===== config.mk =====
export PLATFORM = asap7
export DESIGN_NAME = sr_cmd_debouncer
export DESIGN_NICKNAME = d
export VERILOG_FILES = /design/src/rtl/sr_cmd_pkg.sv /design/src/rtl/sr_debounce_ch.sv /design/src/rtl/sr_cmd_debouncer.sv
export SDC_FILE = /design/constraint.sdc
export NUM_CORES = 1
export LEC_CHECK = 0
export ABC_CLOCK_PERIOD_IN_PS = 160
export BUFFER_PORTS_ARGS = -buffer_cell BUFx2_ASAP7_75t_R
export CAP_MARGIN = 20
export CORE_ASPECT_RATIO = 1.4
export CORE_UTILIZATION = 33
export CORNER = BC
export CTS_BUF_LIST = BUFx8_ASAP7_75t_R
export DETAILED_ROUTE_END_ITERATION = 16
export GPL_ROUTABILITY_DRIVEN = 0
export SYNTH_ARGS = -nofsm -noshare
export SYNTH_HDL_FRONTEND = slang
export SYNTH_SLANG_ARGS = --single-unit

===== constraint.sdc =====
# times in ps, capacitances in fF
create_clock -name clk -period 160 [get_ports clk]
set_input_delay 8 -clock clk [delete_from_list [all_inputs] [get_ports clk]]
set_output_delay 8 -clock clk [all_outputs]
set_load 2 [all_outputs]

===== src/rtl/sr_cmd_pkg.sv =====
// sr_cmd_pkg: shared types and constants for the SR command debouncer.
package sr_cmd_pkg;

  // Debounce FSM states. The encoding keeps bit 1 equal to the debounced
  // level that the state is holding or leaving.
  typedef enum logic [1:0] {
    STABLE0 = 2'b00,
    PEND1   = 2'b01,
    STABLE1 = 2'b11,
    PEND0   = 2'b10
  } db_state_e;

  // Number of flops in each input synchronizer.
  localparam int SYNC_STAGES = 2;

endpackage : sr_cmd_pkg


===== src/rtl/sr_debounce_ch.sv =====
// sr_debounce_ch: one debounce channel.
// Raw input -> 2-flop synchronizer -> debounce FSM with a saturating
// qualification counter -> registered debounced level.
module sr_debounce_ch
  import sr_cmd_pkg::*;
#(
  parameter int DEBOUNCE_CYCLES = 16,
  parameter int CNT_W           = 5
) (
  input  logic clk,
  input  logic rst,
  input  logic i_raw,
  output logic o_level
);

  localparam logic [CNT_W-1:0] DB_MAX = CNT_W'(DEBOUNCE_CYCLES);

  logic [SYNC_STAGES-1:0] r_sync;
  logic                   w_synced;

  db_state_e              r_state;
  db_state_e              w_state_nxt;
  logic [CNT_W-1:0]       r_cnt;
  logic [CNT_W-1:0]       w_cnt_nxt;
  logic                   r_level;
  logic                   w_level_nxt;

  // Synchronizer shift register; the last stage is the synced value.
  // NOTE: sequential state uses non-blocking (<=) so every flop samples the
  // pre-edge values of its neighbours, giving a true shift register.
  always_ff @(posedge clk) begin
    if (rst) r_sync <= '0;
    else     r_sync <= {r_sync[SYNC_STAGES-2:0], i_raw};
  end

  assign w_synced = r_sync[SYNC_STAGES-1];

  // Next-state, counter and level decode for the debounce FSM.
  // NOTE: every output is defaulted to its held value first, so no path
  // through the case leaves a signal unassigned and no latch is inferred.
  always_comb begin
    w_state_nxt = r_state;
    w_cnt_nxt   = r_cnt;
    w_level_nxt = r_level;
    unique case (r_state)
      STABLE0: begin
        if (w_synced) begin
          w_state_nxt = PEND1;
          w_cnt_nxt   = CNT_W'(1);
        end
      end
      PEND1: begin
        if (!w_synced) begin
          w_state_nxt = STABLE0;   // bounce rejected
          w_cnt_nxt   = '0;
        end else if (r_cnt == DB_MAX) begin
          w_state_nxt = STABLE1;
          w_cnt_nxt   = '0;
          w_level_nxt = 1'b1;
        end else begin
          w_cnt_nxt   = r_cnt + CNT_W'(1);
        end
      end
      STABLE1: begin
        if (!w_synced) begin
          w_state_nxt = PEND0;
          w_cnt_nxt   = CNT_W'(1);
        end
      end
      PEND0: begin
        if (w_synced) begin
          w_state_nxt = STABLE1;   // bounce rejected
          w_cnt_nxt   = '0;
        end else if (r_cnt == DB_MAX) begin
          w_state_nxt = STABLE0;
          w_cnt_nxt   = '0;
          w_level_nxt = 1'b0;
        end else begin
          w_cnt_nxt   = r_cnt + CNT_W'(1);
        end
      end
      default: begin
        w_state_nxt = STABLE0;
        w_cnt_nxt   = '0;
        w_level_nxt = 1'b0;
      end
    endcase
  end

  // FSM state, counter and level registers; reset discards any pending count.
  always_ff @(posedge clk) begin
    if (rst) begin
      r_state <= STABLE0;
      r_cnt   <= '0;
      r_level <= 1'b0;
    end else begin
      r_state <= w_state_nxt;
      r_cnt   <= w_cnt_nxt;
      r_level <= w_level_nxt;
    end
  end

  assign o_level = r_level;

endmodule : sr_debounce_ch


===== src/rtl/sr_cmd_debouncer.sv =====
// sr_cmd_debouncer: turns two bouncy push buttons (SET, RESET) into
// single-cycle s/r command pulses for a clocked SR latch.
// Optional macro SR_CMD_RESET_PRIORITY_EN: on a simultaneous rise, issue
// r_o (reset wins) instead of suppressing both pulses. conflict_o is
// raised in both builds, and s_o and r_o are never high together.
module sr_cmd_debouncer
  import sr_cmd_pkg::*;
#(
  parameter int DEBOUNCE_CYCLES = 16,
  parameter int CNT_W           = 5
) (
  input  logic clk,
  input  logic rst,
  input  logic set_btn_i,
  input  logic rst_btn_i,
  output logic s_o,
  output logic r_o,
  output logic set_lvl_o,
  output logic rst_lvl_o,
  output logic conflict_o
);

  logic w_set_lvl;
  logic w_rst_lvl;
  logic r_set_lvl_q;
  logic r_rst_lvl_q;
  logic w_set_rise;
  logic w_rst_rise;
  logic w_s_nxt;
  logic w_r_nxt;
  logic w_conflict_nxt;
  logic r_s;
  logic r_r;
  logic r_conflict;

  sr_debounce_ch #(
    .DEBOUNCE_CYCLES (DEBOUNCE_CYCLES),
    .CNT_W           (CNT_W)
  ) u_set_ch (
    .clk     (clk),
    .rst     (rst),
    .i_raw   (set_btn_i),
    .o_level (w_set_lvl)
  );

  sr_debounce_ch #(
    .DEBOUNCE_CYCLES (DEBOUNCE_CYCLES),
    .CNT_W           (CNT_W)
  ) u_rst_ch (
    .clk     (clk),
    .rst     (rst),
    .i_raw   (rst_btn_i),
    .o_level (w_rst_lvl)
  );

  // Delayed copies of the debounced levels for rising-edge detection.
  always_ff @(posedge clk) begin
    if (rst) begin
      r_set_lvl_q <= 1'b0;
      r_rst_lvl_q <= 1'b0;
    end else begin
      r_set_lvl_q <= w_set_lvl;
      r_rst_lvl_q <= w_rst_lvl;
    end
  end

  assign w_set_rise = w_set_lvl & ~r_set_lvl_q;
  assign w_rst_rise = w_rst_lvl & ~r_rst_lvl_q;

  // Arbitration of same-edge rises; releases never produce a pulse.
  always_comb begin
    w_conflict_nxt = w_set_rise & w_rst_rise;
    w_s_nxt        = w_set_rise & ~w_rst_rise;
`ifdef SR_CMD_RESET_PRIORITY_EN
    w_r_nxt        = w_rst_rise;
`else
    w_r_nxt        = w_rst_rise & ~w_set_rise;
`endif
  end

  // Registered command pulses.
  always_ff @(posedge clk) begin
    if (rst) begin
      r_s        <= 1'b0;
      r_r        <= 1'b0;
      r_conflict <= 1'b0;
    end else begin
      r_s        <= w_s_nxt;
      r_r        <= w_r_nxt;
      r_conflict <= w_conflict_nxt;
    end
  end

  assign s_o        = r_s;
  assign r_o        = r_r;
  assign conflict_o = r_conflict;
  assign set_lvl_o  = w_set_lvl;
  assign rst_lvl_o  = w_rst_lvl;

endmodule : sr_cmd_debouncer


==> key figures <==
Timing
  • FMAX: 6609 MHz
  • Period minus WS final: 151.3 ps
  • Final setup margin: 8.685 ps
  • Slew Limit Fails: 0
  • Part of the cycle the worst path needs: 94.57%
  • RSZ-0062 raised after global routing: no
  • Worst-Margin Slew: 55.67 ps
  • Worst hold-check slack: 7.466 ps
  • Hold violation total from the final report: 0
  • Max Clock Skew: 1.475 ps
  • Finish-stage setup viols: 0
  • Fin Setup TNS: 0 ps
  • Max-slew headroom: 82.60%

CTS
  • CTS buffer count: 3
  • Clk slew on worst S/H paths: 14 ps
  • CTS Sinks: 25
  • Post-cts repair resize count: 0
  • Clk Latency, worst-skew pair: 35 ps
  • CTS tree: built
  • Max clock buf depth: 2
  • CTS Root Cell: BUFx8
  • H-tree depth: 1

Floorplanning
  • I/O pin count: 9
  • Area of the die: 94.35 um^2
  • Row count: 33
  • Die Wd: 8.500 um
  • Die Y: 11.10 um
  • Core area: 57.26 um^2
  • Starting utilization of the core area: 34.10%

Critical path
  • Worst Path Max Fanout: 7
  • Setup CP Type: reg -> reg
  • Worst EP arrival: 180 ps
  • Reg2reg path depth: 4
  • Critical Path Start Type: flop
  • CP Capture Type: flop
  • Worst EP required: 189 ps

Job
  • Maxcap violations: 0

Yosys
  • Adder-cell share of the synthesized area: 0%
  • Simple-gate share of the synthesized area: 30.10%
  • Sequential share of the synthesized area: 37.34%
  • Main combinational cell family by area after synthesis: simple AND/OR/NAND/NOR gates
  • Synth area leaders: DFFHQNx1, AND3x1, OR3x1
  • Cells after Synth: 150
  • Compound-Gate Fraction of Synth Area: 16.58%
  • Yosys top cell by area: DFFHQNx1
  • Mean post-synth cell area: 0.1302 um^2
  • Main flop type after synthesis: DFFHQNx1
  • Syn nets: 154
  • Top-area cell type share of the netlist area: 37.34%
  • Top cells by count, synth: DFFHQNx1, INVx1, AND3x1
  • Register bit total from synthesis: 25
  • Synth warn: 1
  • Post-synth ARST share: 0%
  • Yosys cell types: 36
  • Post-Synthesis Cell Area: 19.52 um^2
  • Xor and xnor area share after synthesis: 5.975%
  • Count leader, synth: DFFHQNx1

Global route
  • Largest net degree at the start of global routing: 16
  • Tot GR Track Use: 4.157%
  • First-pass GRT wire length: 504 um
  • Vias in the first global route: 1,236
  • Grt ovf: 0

Place
  • Post-Place Cell Area: 21.86 um^2
  • DPL Wire Length: 228.9 um
  • Pre-CTS setup slack: 4.652 ps
  • # port buffers: 8

Power and ir drop
  • Maximum VDD drop: 5.379 mV
  • Leak: 0.01432 uW
  • Pwr per Cell Area: 19,940 nW/um^2

Detailed routing
  • Post-route DRC: 0
  • Detailed-router iteration count before antenna repair: 3
  • Drt via density: 5.313
  • Via count: 1,238
  • Starting DRT DRC Count: 26
  • Routed len/inst: 1.258 um
  • Antenna-violating nets left: 0
  • Final WL: 293 um

Finish
  • Finished Cell Area: 22.83 um^2
  • Fin nets: 172
  • Share of cells above drive strength 1: 34.73%
  • # diodes: 0
  • Area growth syn-to-layout: 16.95%
  • Post-layout util: 39.88%

Min path
  • Hold Path Class: in -> reg
  • Hold path depth: 4

Outcome
  • Status: finished, final reports clean
## logic make-up (layout without fill, tap and decap cells)
logic type,count (synthesis),in the layout
buffers and inverters,30,47
XOR/XNOR,7,7
AND/OR/NAND/NOR,62,62
AO/OA/AOI/OAI,26,26
flip-flops,25,25
## repair_timing
action                                 CTS  global route
hold buffers                             5             0
endpoints found under the hold margin    6             0
setup buffers                            0             0
## registers in the layout (all words and copies together) (netlist names)
register          flops
u_rst_ch.r_cnt        5
u_set_ch.r_cnt        5
u_rst_ch.r_state      2
u_rst_ch.r_sync       2
u_set_ch.r_state      2
u_set_ch.r_sync       2
conflict_o            1
r_o                   1
r_rst_lvl_q           1
r_set_lvl_q           1
s_o                   1
u_rst_ch.o_level      1
u_set_ch.o_level      1
## critical path, cell delays in order, from the launching register on
cell,delay (ps)
DFFHQNx1,59
NOR3x1,27
OR4x1,31
NAND2x1,9
AND3x1,18
## per-stage QoR
stage | std cells | power (uW)
global placement | 224 | 289.4
detailed placement | 224 | 289.7
floorplan | 150 | 286.5
finish | 233 | 455.2
global route | 233 | 465.5
CTS | 233 | 457.0
## per-layer routing
layer  global-route usage [%]  up-vias  wire (um)  part of all wire (%)
M1                          -      537          -                     -
M2                      7.490      659        103                    35
M3                      9.694       34        165                    56
M4                      1.145        8         15                   5.1
M5                      1.584        0          8                   2.7
M6                          0        0          0                     0
M7                          0        -          0                     0
## path summary, 6_finish.rpt
path	start	end	slack [ps]
min reg2reg	u_set_ch.r_sync[0]	u_set_ch.r_sync[1]	33
max	u_set_ch.r_state[0]	u_set_ch.r_cnt[2]	9
min	set_btn_i	u_set_ch.r_sync[0]	7
max reg2reg	u_set_ch.r_state[0]	u_set_ch.r_cnt[2]	9
## report_power, final
part           internal, uW  total (uW)  switching [uW]
Clock                  89.4         171            81.3
Combinational          20.0        40.1            20.1
Sequential              239         244            5.31
Total                   348         455             107
## area by class of cell
type	instances	area, um^2
clock buffer	3	0.5249
clock inverter	1	0.08748
fill	280	34.42
inverter	20	0.9040
multi-input combinational	95	10.28
sequential	25	7.290
tap	66	1.925
timing repair buffer	23	1.823
## placed cells by master, fill, tap and decap left out, drive strengths merged
| cell type | instances |
|---|---|
| BUF | 26 |
| DFFHQN | 25 |
| INV | 21 |
| AND3 | 13 |
| OR3 | 11 |
| NAND2 | 9 |
| NOR2 | 9 |
| OA21 | 7 |
| AND2 | 6 |
| AO21 | 4 |
| XNOR2 | 4 |
| OR4 | 4 |
| AND4 | 4 |
| OR2 | 3 |
| OAI22 | 3 |
| XOR2 | 3 |
| OA211 | 3 |
| NOR3 | 2 |
| AOI21 | 2 |
| OA31 | 1 |
| AOI221 | 1 |
| AO221 | 1 |
| AND5 | 1 |
| AOI211 | 1 |
| OAI21 | 1 |
| AO32 | 1 |
| OA222 | 1 |
(Power assumes the default switching activity.)
